--- config.mk ---
export PLATFORM = ihp-sg13g2
export DESIGN_NAME = text_write_ctrl
export DESIGN_NICKNAME = d
export VERILOG_FILES = /design/src/rtl/txt_pkg.sv /design/src/rtl/txt_cursor.sv /design/src/rtl/text_write_ctrl.sv
export SDC_FILE = /design/constraint.sdc
export NUM_CORES = 1
export LEC_CHECK = 0
export BUFFER_PORTS_ARGS = -buffer_cell sg13g2_buf_2
export CORE_ASPECT_RATIO = 0.9
export CORE_MARGIN = 20
export CORE_UTILIZATION = 25
export CTS_CLUSTER_SIZE = 8
export DETAILED_ROUTE_END_ITERATION = 7
export GPL_TIMING_DRIVEN = 0
export PLACE_DENSITY = 0.41
export SYNTH_ARGS = -nofsm -noshare
export SYNTH_HDL_FRONTEND = slang
export SYNTH_SLANG_ARGS = --single-unit
export TNS_END_PERCENT = 10
--- constraint.sdc ---
create_clock -name NCLK -period 3.6 [get_ports NCLK]
set_clock_uncertainty 0.15 [all_clocks]
set_input_delay 0.54 -clock NCLK [delete_from_list [all_inputs] [get_ports NCLK]]
set_output_delay 0.54 -clock NCLK [all_outputs]
set_load 0.01 [all_outputs]
--- src/rtl/txt_pkg.sv ---
// Shared definitions for the text-screen RAM write controller.
// Covers command opcodes, the fill character and the controller state encoding.
package txt_pkg;

  localparam logic [1:0] OP_CHAR    = 2'b00;
  localparam logic [1:0] OP_NEWLINE = 2'b01;
  localparam logic [1:0] OP_CLEAR   = 2'b10;
  localparam logic [1:0] OP_HOME    = 2'b11;

  localparam logic [6:0] CH_SPACE = 7'h20;

  typedef enum logic [1:0] {
    ST_IDLE  = 2'd0,
    ST_WRITE = 2'd1,
    ST_CLEAR = 2'd2
  } state_e;

endpackage

--- src/rtl/txt_cursor.sv ---
// {row,col} raster counter with zero/newline/increment controls, wrapping at COLS/ROWS.
// Updates on the falling clock edge to match the text renderer.
module txt_cursor #(
  parameter int ROW_W = 5,
  parameter int COL_W = 6,
  parameter int ROWS  = 30,
  parameter int COLS  = 64
) (
  input  logic             clk,
  input  logic             rst_n,
  input  logic             zero,
  input  logic             newline,
  input  logic             inc,
  output logic [ROW_W-1:0] row,
  output logic [COL_W-1:0] col
);

  localparam logic [ROW_W-1:0] ROW_LAST = ROW_W'(ROWS - 1);
  localparam logic [COL_W-1:0] COL_LAST = COL_W'(COLS - 1);

  logic [ROW_W-1:0] row_next;

  // No scrolling: the bottom row wraps back to the top
  assign row_next = (row == ROW_LAST) ? '0 : row + 1'b1;

  always_ff @(negedge clk or negedge rst_n) begin
    if (!rst_n) begin
      row <= '0;
      col <= '0;
    end else if (zero) begin
      row <= '0;
      col <= '0;
    end else if (newline) begin
      row <= row_next;
      col <= '0;
    end else if (inc) begin
      if (col == COL_LAST) begin
        col <= '0;
        row <= row_next;
      end else begin
        col <= col + 1'b1;
      end
    end
  end

endmodule

--- src/rtl/text_write_ctrl.sv ---
// Write-side controller for the text character RAM: accepts commands, tracks the cursor
// and issues RAM writes only while the display is blanked; also runs full-screen clears.
module text_write_ctrl
  import txt_pkg::*;
#(
  parameter int ROW_W          = 5,
  parameter int COL_W          = 6,
  parameter int ROWS           = 30,
  parameter int COLS           = 64,
  parameter bit CLEAR_ON_RESET = 1'b1
) (
  input  logic                   NCLK,
  input  logic                   NRST,
  input  logic                   BLANK,
  input  logic                   CMD_VALID,
  output logic                   CMD_READY,
  input  logic [1:0]             CMD_OP,
  input  logic [6:0]             CMD_CHAR,
  output logic                   RAM_WE,
  output logic [ROW_W+COL_W-1:0] RAM_WADDR,
  output logic [6:0]             RAM_WDATA,
  output logic [ROW_W-1:0]       CUR_ROW,
  output logic [COL_W-1:0]       CUR_COL,
  output logic                   BUSY
);

  localparam state_e RST_STATE = CLEAR_ON_RESET ? ST_CLEAR : ST_IDLE;
  localparam logic [ROW_W-1:0] ROW_LAST = ROW_W'(ROWS - 1);
  localparam logic [COL_W-1:0] COL_LAST = COL_W'(COLS - 1);

  state_e                 state_q, state_d;
  logic [6:0]             char_q;
  logic                   ld_char;
  logic                   accept;
  logic                   cur_zero, cur_nl, cur_inc;
  logic                   clr_zero, clr_inc;
  logic [ROW_W-1:0]       clr_row;
  logic [COL_W-1:0]       clr_col;
  logic                   clr_last;
  logic                   wr_en;
  logic [ROW_W+COL_W-1:0] wr_addr;
  logic [6:0]             wr_data;

  assign CMD_READY = (state_q == ST_IDLE);
  assign BUSY      = (state_q != ST_IDLE);
  assign accept    = CMD_VALID && (state_q == ST_IDLE);
  assign clr_last  = (clr_row == ROW_LAST) && (clr_col == COL_LAST);

  txt_cursor #(.ROW_W(ROW_W), .COL_W(COL_W), .ROWS(ROWS), .COLS(COLS)) u_cursor (
    .clk     (NCLK),
    .rst_n   (NRST),
    .zero    (cur_zero),
    .newline (cur_nl),
    .inc     (cur_inc),
    .row     (CUR_ROW),
    .col     (CUR_COL)
  );

  txt_cursor #(.ROW_W(ROW_W), .COL_W(COL_W), .ROWS(ROWS), .COLS(COLS)) u_clear (
    .clk     (NCLK),
    .rst_n   (NRST),
    .zero    (clr_zero),
    .newline (1'b0),
    .inc     (clr_inc),
    .row     (clr_row),
    .col     (clr_col)
  );

  always_comb begin
    state_d  = state_q;
    ld_char  = 1'b0;
    cur_zero = 1'b0;
    cur_nl   = 1'b0;
    cur_inc  = 1'b0;
    clr_zero = 1'b0;
    clr_inc  = 1'b0;
    wr_en    = 1'b0;
    wr_addr  = {CUR_ROW, CUR_COL};
    wr_data  = char_q;
    unique case (state_q)
      ST_IDLE: begin
        if (accept) begin
          unique case (CMD_OP)
            OP_CHAR: begin
              ld_char = 1'b1;
              state_d = ST_WRITE;
            end
            OP_NEWLINE: cur_nl = 1'b1;
            OP_CLEAR: begin
              clr_zero = 1'b1;
              state_d  = ST_CLEAR;
            end
            default: cur_zero = 1'b1;
          endcase
        end
      end
      // Writes wait for blanking; the display owns the RAM during active video
      ST_WRITE: begin
        if (BLANK) begin
          wr_en   = 1'b1;
          cur_inc = 1'b1;
          state_d = ST_IDLE;
        end
      end
      ST_CLEAR: begin
        if (BLANK) begin
          wr_en   = 1'b1;
          wr_addr = {clr_row, clr_col};
          wr_data = CH_SPACE;
          clr_inc = 1'b1;
          if (clr_last) begin
            cur_zero = 1'b1;
            state_d  = ST_IDLE;
          end
        end
      end
      default: state_d = ST_IDLE;
    endcase
  end

  always_ff @(negedge NCLK or negedge NRST) begin
    if (!NRST) begin
      state_q   <= RST_STATE;
      RAM_WE    <= 1'b0;
      RAM_WADDR <= '0;
      RAM_WDATA <= '0;
    end else begin
      state_q <= state_d;
      RAM_WE  <= wr_en;
      if (wr_en) begin
        RAM_WADDR <= wr_addr;
        RAM_WDATA <= wr_data;
      end
    end
  end

  always_ff @(negedge NCLK) begin
    if (ld_char) char_q <= CMD_CHAR;
  end

endmodule

==> results of run 1 <==
## worst paths after layout
check | startpoint | to
setup / recovery | BLANK | u_cursor.row[4]$_DFFE_NN0P_
hold / removal | RAM_WDATA[1]$_DFFE_NN0P_ | RAM_WDATA[1]$_DFFE_NN0P_
setup reg to reg | u_clear.row[0]$_DFFE_NN0P_ | u_cursor.row[4]$_DFFE_NN0P_
hold reg to reg | RAM_WDATA[1]$_DFFE_NN0P_ | RAM_WDATA[1]$_DFFE_NN0P_
max in group asynchronous | NRST | u_clear.row[1]$_DFFE_NN0P_
min in group asynchronous | NRST | RAM_WDATA[4]$_DFFE_NN0P_
## routing by layer
metal / GRT usage / share of wire / wire, um / vias up
Metal5: 0 / 0 / 0 / -
Metal2: 0.106 / 0.53 / 4870 / 846
Metal3: 0.0743 / 0.47 / 4330 / 8
Metal4: 0 / 0.00098 / 9 / 0
Metal1: - / - / - / 1086
## layout make-up
type                    instances  area, um^2
tie cells                       7        50.8
fillers                      1148       11300
inverters                      19         103
clock inverters                56         305
multi-input cells             154        1610
plain buffers                   9        74.4
flip-flops and latches         50        2450
clock buffers                   9         131
repair buffers                 61         524
## sequential cells by signal, summed over array words and instances (netlist names)
register and cells:
RAM_WADDR 11, RAM_WDATA 7, char_q 7, u_clear.col 6, u_cursor.col 6, u_clear.row 5, u_cursor.row 5, state_q 2
RAM_WE 1
## Yosys cell counts, types with 4 or more instances
cell type / n / share of area
a22oi_1: 10 / 0.026
nand2b_1: 4 / 0.0085
a21oi_1: 11 / 0.023
and2_1: 7 / 0.015
nor3_1: 7 / 0.015
nor2_1: 23 / 0.039
dfrbpq_1: 50 / 0.58
nand3b_1: 5 / 0.015
buf_1: 7 / 0.012
xnor2_1: 6 / 0.021
inv_1: 20 / 0.026
o21ai_1: 17 / 0.036
a21o_1: 4 / 0.012
nand2_1: 16 / 0.027
mux2_1: 11 / 0.047
xor2_1: 6 / 0.021
nand3_1: 12 / 0.026
## logic make-up (layout without fill, tap and decap cells)
| family | count (synthesis) | after routing | share of synthesized area |
|---|---|---|---|
| other | 1 | 7 | 0.00171 |
| multiplexers | 11 | 11 | 0.0470 |
| buffers and inverters | 29 | 154 | 0.0431 |
| AO/OA/AOI/OAI | 45 | 45 | 0.108 |
| AND/OR/NAND/NOR | 86 | 86 | 0.183 |
| XOR/XNOR | 12 | 12 | 0.0410 |
| flip-flops | 50 | 50 | 0.577 |
## timing repair
action / 4_1_cts / 5_1_grt
hold buffers: 0 / 0
hold endpoints to repair: 0 / 0
resized for setup: 0 / 1
endpoints found under the setup margin: 0 / 5
## power by group through the flow
stage / clock network [mW] / registers (mW) / logic, mW
final: 0.348 / 0.899 / 0.136
after global routing: 0.401 / 0.905 / 0.153
after CTS: 0.351 / 0.900 / 0.140
after detailed placement: 0.0604 / 0.905 / 0.138
after global placement: 0.0604 / 0.905 / 0.135
after floorplan: 0.0604 / 0.902 / 0.0739
## metrics by stage
| stage | power, mW | setup TNS [ps] | utilization | area [um^2] |
|---|---|---|---|---|
| global placement | 1.10 | -354 | 0.283 | 4690 |
| finish | 1.38 | 0 | 0.317 | 5250 |
| detailed placement | 1.10 | -1620 | 0.291 | 4810 |
| global route | 1.46 | 0 | 0.317 | 5250 |
| floorplan | 1.04 | 0 | - | 4290 |
| CTS | 1.39 | 0 | 0.317 | 5240 |
## tightest hold or removal path, delay by kind of cell, from the launching register on
| kind | cells | cell delay [ps] |
|---|---|---|
| flops | 1 | 170 |
| compound gates | 1 | 60 |
| buf+inv | 1 | 30 |
==> summary.md, run 1 <==
| Metric | Value |
|---|---|
| Placed insts | around 300 |
| DR WL/cell | about 25 um |
| Total GRT Usage | 0.0441 |
| Die Area | ~0.029 mm^2 |
| Largest net degree at the start of global routing | 9 |
| HPWL after detailed placement | 6730 um |
| Final nets | ~370 |
| # diodes | 0 |
| Critical Path Fanout Max | 8 |
| Post-synthesis register bit count | 50 |
| Netlist cell types | 28 |
| Critical path's largest stage delay | between 200 and 250 ps |
| Initial antenna violation count | 0 |
| CP Class | primary input to register |
| Syn Inst Count | about 230 |
| Initial Util | 0.257 |
| Sequential area share after synthesis | 0.577 |
| Ports | 45 |
| Num rows | 32 |
| Total CTS buffers | 9 |
| Max-fanout violation count | 0 |
| Tapcells | 0 |
| Num Clock Sinks | 50 |
| Switching pwr | between 0.3 and 0.4 mW |
| Int Pwr | around 1.1 mW |
| Average size of a mapped cell | 18.2 um^2 |
| Clock power share | 0.251 |
| Die Height | approximately 160 um |
| Synth Flop Type | dfrbpq_1 |
| Die W | 177 um |
| Slew @ Worst Pin | ~430 ps |
| DRC | 0 |
| Max-cap check violation count | 0 |
| Finished Layout Cells | 365 |
| Most frequent cells in the layout | 75 x inv_1, 50 x dfrbpq_1, 46 x buf_2 |
| Critical path's slowest cell | nor3_1 |
| Post-DRT Antenna Nets | 0 |
| Pre-CTS setup slack | -219 ps |
| Area grow syn2layout | 23.5% |
| Switching share of total power | 0.228 |
| Placer Congestion | between 0.4 and 0.5 |
| Drt total wl | approximately 9000 um |
| H-tree depth | 3 |
| Drt first pass iters | 4 |
| Critical Path End Type | register |
| Hold WC Path Type | register to register |
| CORE AREA | roughly 0.017 mm^2 |
| First-pass GRT wire length | roughly 14000 um |
| Final-report hold violation count | 0 |
| Peak VDD IR | 3.21 mV |
| Leak pwr | between 700 and 800 nW |
| Reg2Reg Depth | 9 |
| Worst hold margin | 150 ps |
| Startpoint Class | primary input |
| Syn. warnings | 1 |
| Post-CTS Setup Inserts | 0 |
| Netlist Area Pre-Place | around 0.0042 mm^2 |
| Crit-path leading delay family | simple AND/OR/NAND/NOR gates |
| PD cells | 264 mW/mm^2 |
| Routed vias/inst | roughly 5.3 |
| Flop pwr share | 0.650 |
| Clock root cell | buf_4 |
| Clock Latency Late Sink | 250 ps |
| First DRT Iteration DRCs | 58 |
| Register-to-register setup slack | about 1900 ps |
| Comb power frac | 0.098 |
| I/O Buffers | between 40 and 50 |
| Vias | just under 2000 |
| Worst Path Buf+Inv | 3 |
| Commonest non-fill, non-tap cell in the layout | inv_1 |
| Fraction of layout cells with a size suffix above 1 | 0.162 |
| Status | completed |
| Required @ worst endpoint | about 1800 ps |
| Worst-path clk slew | ~30 ps |
| Global route total overflow | 0 |
| TritonCTS clock tree | done |
| Critical Path, Cell by Cell | buf_2 -> nand3_1 -> nor3_1 -> a221oi_1 -> buf_4 -> buf_1 -> or4_1 -> a21oi_1 |
| Final setup fails | 0 |
| Crit path arrival time | 1680 ps |
| Final setup margin | about 80 ps |
| RSZ-0062 raised after global routing | no |
| Stages on worst setup path | 8 |
| Hold Path Depth | 2 |
| Clk buf depth | 2 |
| Slew Limit Fails | 0 |
| Vias in the first global route | a little over 2000 |
| Headroom to the max-slew limit | 0.828 |
Note: power is estimated with default switching activity, not from simulation.
==> run 2, diff against run 1 <==
- SYNTH_HIERARCHICAL: unset -> 1
==> run 2 against run 1 <==
Compared with the run above:
- via count shrank 5.7%
- largest cell class unchanged
- critical path type unchanged
- cell count shrank 4.7%
- non-clock buffer count shrank 2
- wire length shrank 5.3%
==> summary.md, run 2 <==
| Metric | Value |
|---|---|
| H-tree depth | 3 (unchanged) |
| I/O Buffers | 44 (unchanged) |
| Die Height | 165 um (was 164 um) |
| First DRT Iteration DRCs | 46 (was 58) |
| Total GRT Usage | 0.0408 (was 0.0441) |
| Critical R2R Capture | u_cursor/row[4]$_DFFE_NN0P_ (was u_cursor.row[4]$_DFFE_NN0P_) |
| Register-to-register setup slack | 1880 ps (was 1890 ps) |
| Most frequent cells after synthesis | 50 x dfrbpq_1, 27 x mux2_1, 18 x o21ai_1 (was 50 x dfrbpq_1, 23 x nor2_1, 20 x inv_1) |
| Startpoint Class | primary input (unchanged) |
| Largest registers | RAM_WADDR (11), RAM_WDATA (7), char_q (7) (unchanged) |
| Drt first pass iters | 4 (unchanged) |
| Max-cap check violation count | 0 (unchanged) |
| Top cell type's share of synthesized area | 0.565 (was 0.577) |
| Vias | 1829 (was 1940) |
| RSZ-0062 raised after global routing | no (unchanged) |
| Initial antenna violation count | 0 (unchanged) |
| Final Util | 0.319 (was 0.317) |
| Critical Path End Type | register (unchanged) |
| Worst hold endpoint | RAM_WDATA[4]$_DFFE_NN0P_ (was RAM_WDATA[1]$_DFFE_NN0P_) |
| Area contributors post-synth | dfrbpq_1 57%, mux2_1 11%, o21ai_1 3.8% (was dfrbpq_1 58%, mux2_1 4.7%, nor2_1 3.9%) |
| Critical path's largest stage delay | 300 ps (was 220 ps) |
| HPWL after detailed placement | 6500 um (was 6730 um) |
| Num rows | 32 (unchanged) |
| Tapcells | 0 (unchanged) |
| Dominant cell type by area after synthesis | dfrbpq_1 (unchanged) |
| DRC | 0 (unchanged) |
| TritonCTS clock tree | done (unchanged) |
| Placer Congestion | 0.465 (was 0.480) |
| Pre-CTS setup slack | -371 ps (was -219 ps) |
| Ports | 45 (unchanged) |
| Worst path most repeated cell | buf_2 |
| Final-report hold violation count | 0 (unchanged) |
| Worst hold margin | 149 ps (was 150 ps) |
| Largest register by flop count | RAM_WADDR (unchanged) |
| Die Area | 0.0295 mm^2 (was 0.0290 mm^2) |
| Startpoint of the worst hold path | char_q[4]$_DFFE_NP_ (was RAM_WDATA[1]$_DFFE_NN0P_) |
| CP Class | primary input to register (unchanged) |
| Max-fanout violation count | 0 (unchanged) |
| First-pass GRT wire length | 13300 um (was 13800 um) |
| # diodes | 0 (unchanged) |
| Finished Layout Cells | 348 (was 365) |
| Peak VDD IR | 2.24 mV (was 3.21 mV) |
| Vias in the first global route | 1942 (was 2054) |
| Initial Util | 0.259 (was 0.257) |
| PD cells | 337 mW/mm^2 (was 264 mW/mm^2) |
| Area grow syn2layout | 23.2% (was 23.5%) |
| DR WL/cell | 25.1 um (was 25.2 um) |
| Post-synthesis register bit count | 50 (unchanged) |
| Final setup margin | 135 ps (was 79.6 ps) |
| Routed vias/inst | 5.26 (was 5.32) |
| Max reg flops | 11 (unchanged) |
| Hold WC Path Type | register to register (unchanged) |
| Syn Inst Count | 217 (was 234) |
| Required @ worst endpoint | 1750 ps (was 1760 ps) |
| Drt total wl | 8720 um (was 9210 um) |
| Netlist Area Pre-Place | 0.00433 mm^2 (was 0.00425 mm^2) |
| Clock root cell | buf_4 (unchanged) |
| Final setup fails | 0 (unchanged) |
| Netlist cell types | 34 (was 28) |
| Total CTS buffers | 9 (unchanged) |
| Critical Path Fanout Max | 8 (unchanged) |
| Leading cell type by number of instances after synthesis | dfrbpq_1 (unchanged) |
| Most frequent cells in the layout | 67 x inv_1, 50 x dfrbpq_1, 47 x buf_2 (was 75 x inv_1, 50 x dfrbpq_1, 46 x buf_2) |
| Headroom to the max-slew limit | 0.801 (was 0.828) |
| Setup_tns | 0 ps (unchanged) |
| Clk buf depth | 2 (unchanged) |
| Global route total overflow | 0 (unchanged) |
| Crit path arrival time | 1610 ps (was 1680 ps) |
| Worst-path clk slew | 30 ps (about the same) |
| Hold Path Depth | 2 (unchanged) |
| Worst reg2reg startpoint | u_clear/row[3]$_DFFE_NN0P_ (was u_clear.row[0]$_DFFE_NN0P_) |
| CORE AREA | 0.0167 mm^2 (was 0.0165 mm^2) |
| Synth Flop Type | dfrbpq_1 (unchanged) |
| Status | completed (unchanged) |
| Critical path's slowest cell | nor2_1 (was nor3_1) |
| Commonest non-fill, non-tap cell in the layout | inv_1 (unchanged) |
| Critical Path, Cell by Cell | buf_2 -> nand3_1 -> nor2_1 -> or2_1 -> buf_2 -> a21oi_2 -> nand3b_1 -> o21ai_1 (was buf_2 -> nand3_1 -> nor3_1 -> a221oi_1 -> buf_4 -> buf_1 -> or4_1 -> a21oi_1) |
| Syn. warnings | 5 (was 1) |
| Slew Limit Fails | 0 (unchanged) |
| Post-DRT Antenna Nets | 0 (unchanged) |
| Sequential area share after synthesis | 0.565 (was 0.577) |
| Num Clock Sinks | 50 (unchanged) |
| Die W | 179 um (was 177 um) |
| Reg2Reg Depth | 9 (unchanged) |
| Clock Latency Late Sink | 230 ps (was 250 ps) |
| Leak pwr | 724 nW (was 717 nW) |
| Average size of a mapped cell | 20.0 um^2 (was 18.2 um^2) |
| Slew @ Worst Pin | 499 ps (was 431 ps) |
| Largest net degree at the start of global routing | 9 (unchanged) |
| Placed insts | 279 (was 301) |
| Hold bufs inserted after CTS | 0 (unchanged) |
| Final nets | 357 (was 374) |
| Fraction of layout cells with a size suffix above 1 | 0.204 (was 0.162) |
[run 2: per-layer routing]
metal   part of all wire  track usage  wire length, um  up-vias
Metal3              0.43       0.0658             3750        6
Metal1                 -            -                -     1034
Metal4            0.0017            0               15        0
Metal5                 0            0                0        -
Metal2              0.57        0.102             4960      789
[run 2: how the worst max path moves through the flow]
stage | start | endpoint | cells after the start
after CTS | BLANK | u_clear/row[4]$_DFFE_NN0P_ | 9
final | CMD_OP[1] | u_clear/row[4]$_DFFE_NN0P_ | 8
after global routing | CMD_OP[1] | u_clear/row[4]$_DFFE_NN0P_ | 8
after floorplan | BLANK | u_cursor/row[4]$_DFFE_NN0P_ | 8
after global placement | BLANK | u_cursor/row[4]$_DFFE_NN0P_ | 9
after detailed placement | BLANK | u_cursor/row[4]$_DFFE_NN0P_ | 9
[run 2: area by class of cell]
| cell class | instances | area (um^2) |
|---|---|---|
| Clock buffer | 9 | 131 |
| Clock inverter | 56 | 305 |
| Multi-Input combinational cell | 145 | 1720 |
| Buffer | 5 | 58.1 |
| Inverter | 12 | 70.8 |
| Fill cell | 1158 | 11400 |
| Sequential cell | 50 | 2450 |
| Tie cell | 8 | 58.1 |
| Timing Repair Buffer | 63 | 544 |
[run 2: repair_timing]
action / 4_1_cts / 5_1_grt
endpoints found under the setup margin: 10 / 2
hold endpoints to repair: 0 / 0
setup buffers: 1 / 6
pin swaps: 1 / 1
resized for setup: 2 / 0
[run 2: cells by family (layout without fill, tap and decap cells)]
group	Yosys count	in the layout	share of synthesized area
buffers and inverters	20	145	0.0335
multiplexers	31	31	0.131
XOR/XNOR	12	12	0.0402
AO/OA/AOI/OAI	36	36	0.0829
flip-flops	50	50	0.565
other	2	8	0.00335
AND/OR/NAND/NOR	66	66	0.143
[run 2: critical path, delay by kind of cell]
family | cells | cell delay [ps]
AND/OR/NAND/NOR | 4 | 700
AO/OA/AOI/OAI | 2 | 180
buffers and inverters | 2 | 180
[run 2: metrics by stage]
step,power (mW),instance area [um^2]
5_1_grt,1.92,5340
3_5_place_dp,1.53,4860
3_3_place_gp,1.52,4780
2_1_floorplan,1.37,4380
4_1_cts,1.82,5300
6_report,1.80,5340
[run 2: power by group]
part	total (mW)	internal, mW	switching, mW
Sequential	1.07	0.969	0.0979
Combinational	0.390	0.220	0.169
Clock	0.346	0.141	0.204
==> run 3, diff against run 2 <==
- GPL_TIMING_DRIVEN: 0 -> unset
==> run 3 against run 2 <==
Compared with the run above:
- sequential share of layout area is 0.16 points higher
- worst setup slack better by 250 ps
- global-route usage is 0.14 points lower
- clock power is 1% lower
- sequential power hardly changed
- sequential cell count stayed put
- cell area is 0.34% lower
- cell count stayed put
- wire length is 3.2% lower
- critical endpoint is now u_cursor/row[4]$_DFFE_NN0P_
==> summary.md, run 3 (synthesized netlist as in run 2, its figures left out) <==
| Metric | Value |
|---|---|
| Critical Path, Cell by Cell | buf_2 -> and2_1 -> and4_2 -> a21oi_2 -> nand3b_1 -> o21ai_1 (was buf_2 -> nand3_1 -> nor2_1 -> or2_1 -> buf_2 -> a21oi_2 -> nand3b_1 -> o21ai_1) |
| Startpoint of the worst hold path | char_q[1]$_DFFE_NP_ (was char_q[4]$_DFFE_NP_) |
| Placer Congestion | 0.465 (about the same) |
| Clock power share | 0.191 (was 0.192) |
| Critical path's slowest cell | and4_2 (was nor2_1) |
| Ports | 45 (unchanged) |
| Clk buf depth | 2 (unchanged) |
| Max Used Layer | Metal4 (unchanged) |
| Largest registers | RAM_WADDR (11), RAM_WDATA (7), char_q (7) (unchanged) |
| Total GRT Usage | 0.0394 (was 0.0408) |
| CORE AREA | 0.0167 mm^2 (unchanged) |
| H-tree depth | 3 (unchanged) |
| Metal4 wire len | 33 um (was 15 um) |
| Leak pwr | 728 nW (was 724 nW) |
| Max-fanout violation count | 0 (unchanged) |
| Crit-path leading delay family | simple AND/OR/NAND/NOR gates (unchanged) |
| Switching share of total power | 0.260 (was 0.262) |
| Placed insts | 286 (was 279) |
| CP Class | primary input to register (unchanged) |
| Int Pwr | 1.32 mW (was 1.33 mW) |
| Largest net degree at the start of global routing | 9 (unchanged) |
| Routed vias/inst | 5.30 (was 5.26) |
| Setup_tns | 0 ps (unchanged) |
| Resized cells post-CTS | 0 (was 2) |
| Switching pwr | 0.465 mW (was 0.472 mW) |
| WL Metal3 | 3740 um (was 3750 um) |
| Clock root cell | buf_4 (unchanged) |
| Status | completed (unchanged) |
| Max reg flops | 11 (unchanged) |
| Initial Util | 0.259 (unchanged) |
| Total CTS buffers | 9 (unchanged) |
| Worst-path clk slew | 30 ps (about the same) |
| Critical R2R Capture | u_cursor/row[4]$_DFFE_NN0P_ (unchanged) |
| Final setup fails | 0 (unchanged) |
| Hold bufs inserted after CTS | 0 (unchanged) |
| I/O Buffers | 44 (unchanged) |
| First DRT Iteration DRCs | 91 (was 46) |
| Worst hold endpoint | RAM_WDATA[1]$_DFFE_NN0P_ (was RAM_WDATA[4]$_DFFE_NN0P_) |
| Flop pwr share | 0.596 (was 0.592) |
| Max-cap check violation count | 0 (unchanged) |
| Worst Path Buf+Inv | 1 (was 2) |
| Crit path arrival time | 1360 ps (was 1610 ps) |
| Storage cell area | 0.00245 mm^2 (unchanged) |
| Area grow syn2layout | 22.8% (was 23.2%) |
| Final-report hold violation count | 0 (unchanged) |
| Total Power | 1.79 mW (was 1.80 mW) |
| Commonest non-fill, non-tap cell in the layout | inv_1 (unchanged) |
| # diodes | 0 (unchanged) |
| DRC | 0 (unchanged) |
| HPWL after detailed placement | 6500 um (about the same) |
| Headroom to the max-slew limit | 0.903 (was 0.801) |
| Drt first pass iters | 4 (unchanged) |
| Finished Layout Cells | 348 (unchanged) |
| Slew @ Worst Pin | 243 ps (was 499 ps) |
| Vias in the first global route | 1956 (was 1942) |
| Worst reg2reg startpoint | u_clear/row[3]$_DFFE_NN0P_ (unchanged) |
| Largest register by flop count | RAM_WADDR (unchanged) |
| Critical Path Fanout Max | 8 (unchanged) |
| Slew Limit Fails | 0 (unchanged) |
| Clock Latency Late Sink | 230 ps (about the same) |
| Hold WC Path Type | register to register (unchanged) |
| Global route total overflow | 0 (unchanged) |
| Initial antenna violation count | 0 (unchanged) |
| Hold Path Depth | 2 (unchanged) |
| Fraction of layout cells with a size suffix above 1 | 0.207 (was 0.204) |
| Drt total wl | 8440 um (was 8720 um) |
| Die W | 179 um (unchanged) |
| RSZ-0062 raised after global routing | no (unchanged) |
| Num Clock Sinks | 50 (unchanged) |
| Comb power frac | 0.214 (was 0.216) |
| Die Area | 0.0295 mm^2 (unchanged) |
| DRT Metal2 WL | 4670 um (was 4960 um) |
| Reg2Reg Depth | 8 (was 9) |
| Required @ worst endpoint | 1740 ps (was 1750 ps) |
| Final nets | 357 (unchanged) |
| Vias | 1844 (was 1829) |
| PD cells | 336 mW/mm^2 (was 337 mW/mm^2) |
| DR WL/cell | 24.3 um (was 25.1 um) |
| Startpoint Class | primary input (unchanged) |
| Peak VDD IR | 2.01 mV (was 2.24 mV) |
| Post-DRT Antenna Nets | 0 (unchanged) |
| First-pass GRT wire length | 13100 um (was 13300 um) |
| Num rows | 32 (unchanged) |
| Multi-input logic area | 0.00172 mm^2 (unchanged) |
| Register-to-register setup slack | 1980 ps (was 1880 ps) |
| Die Height | 165 um (unchanged) |
| Post-CTS Setup Inserts | 0 (was 1) |
| Critical path's largest stage delay | 220 ps (was 300 ps) |
| Most frequent cells in the layout | 67 x inv_1, 50 x dfrbpq_1, 50 x buf_2 (was 67 x inv_1, 50 x dfrbpq_1, 47 x buf_2) |
| TritonCTS clock tree | done (unchanged) |
| Worst hold margin | 149 ps (about the same) |
| Tapcells | 0 (unchanged) |
| Critical Path End Type | register (unchanged) |
| Fillcell total | 1143 (was 1158) |
run 3: cell types whose count changed in the layout (fill, tap and decap cells not counted):
cell,before,now
buf_2,47,50
buf_1,19,18
buf_4,10,9
buf_8,1,0
run 3: worst min-delay path, cell delays in order (launching register included):
cell and delay [ps]:
dfrbpq_1 180, a22oi_1 60, inv_1 30
run 3: area by class of cell:
| cell class | instances | area share |
|---|---|---|
| flip-flops and latches | 50 | 0.460 |
| repair buffers | 68 | 0.110 |
| inverters | 12 | 0.0133 |
| tie cells | 8 | 0.0109 |
| multi-input cells | 145 | 0.324 |
| clock buffers | 9 | 0.0245 |
| clock inverters | 56 | 0.0573 |
run 3: how the worst max path moves through the flow:
stage,start,to,slack (ps),depth (start not counted)
after floorplan,BLANK,u_cursor/row[4]$_DFFE_NN0P_,5,8
after global placement,BLANK,u_cursor/row[4]$_DFFE_NN0P_,170,6
after detailed placement,BLANK,u_cursor/row[4]$_DFFE_NN0P_,140,6
after CTS,BLANK,u_cursor/row[4]$_DFFE_NN0P_,380,6
after global routing,CMD_OP[1],u_cursor/row[4]$_DFFE_NN0P_,310,8
final,BLANK,u_cursor/row[4]$_DFFE_NN0P_,380,6
run 3: power by group through the flow:
stage	Combinational [mW]	Clock (mW)	Sequential, mW
after floorplan	0.245	0.0627	1.06
after global placement	0.391	0.0627	1.07
after detailed placement	0.387	0.0627	1.07
after CTS	0.390	0.352	1.07
after global routing	0.424	0.397	1.08
final	0.382	0.341	1.06
run 3: stage by stage:
| step | area [um^2] | setup WS, ps | util |
|---|---|---|---|
| finish | 5320 | 381 | 0.318 |
| global route | 5320 | 309 | 0.318 |
| global placement | 4900 | 170 | 0.293 |
| detailed placement | 4900 | 143 | 0.293 |
| CTS | 5320 | 377 | 0.318 |
| floorplan | 4380 | 5.08 | - |
run 3: metal layers:
| layer | track usage | vias to the layer above |
|---|---|---|
| Metal5 | 0 | - |
| Metal4 | 0 | 0 |
| Metal3 | 0.0669 | 6 |
| Metal2 | 0.0939 | 801 |
| Metal1 | - | 1037 |
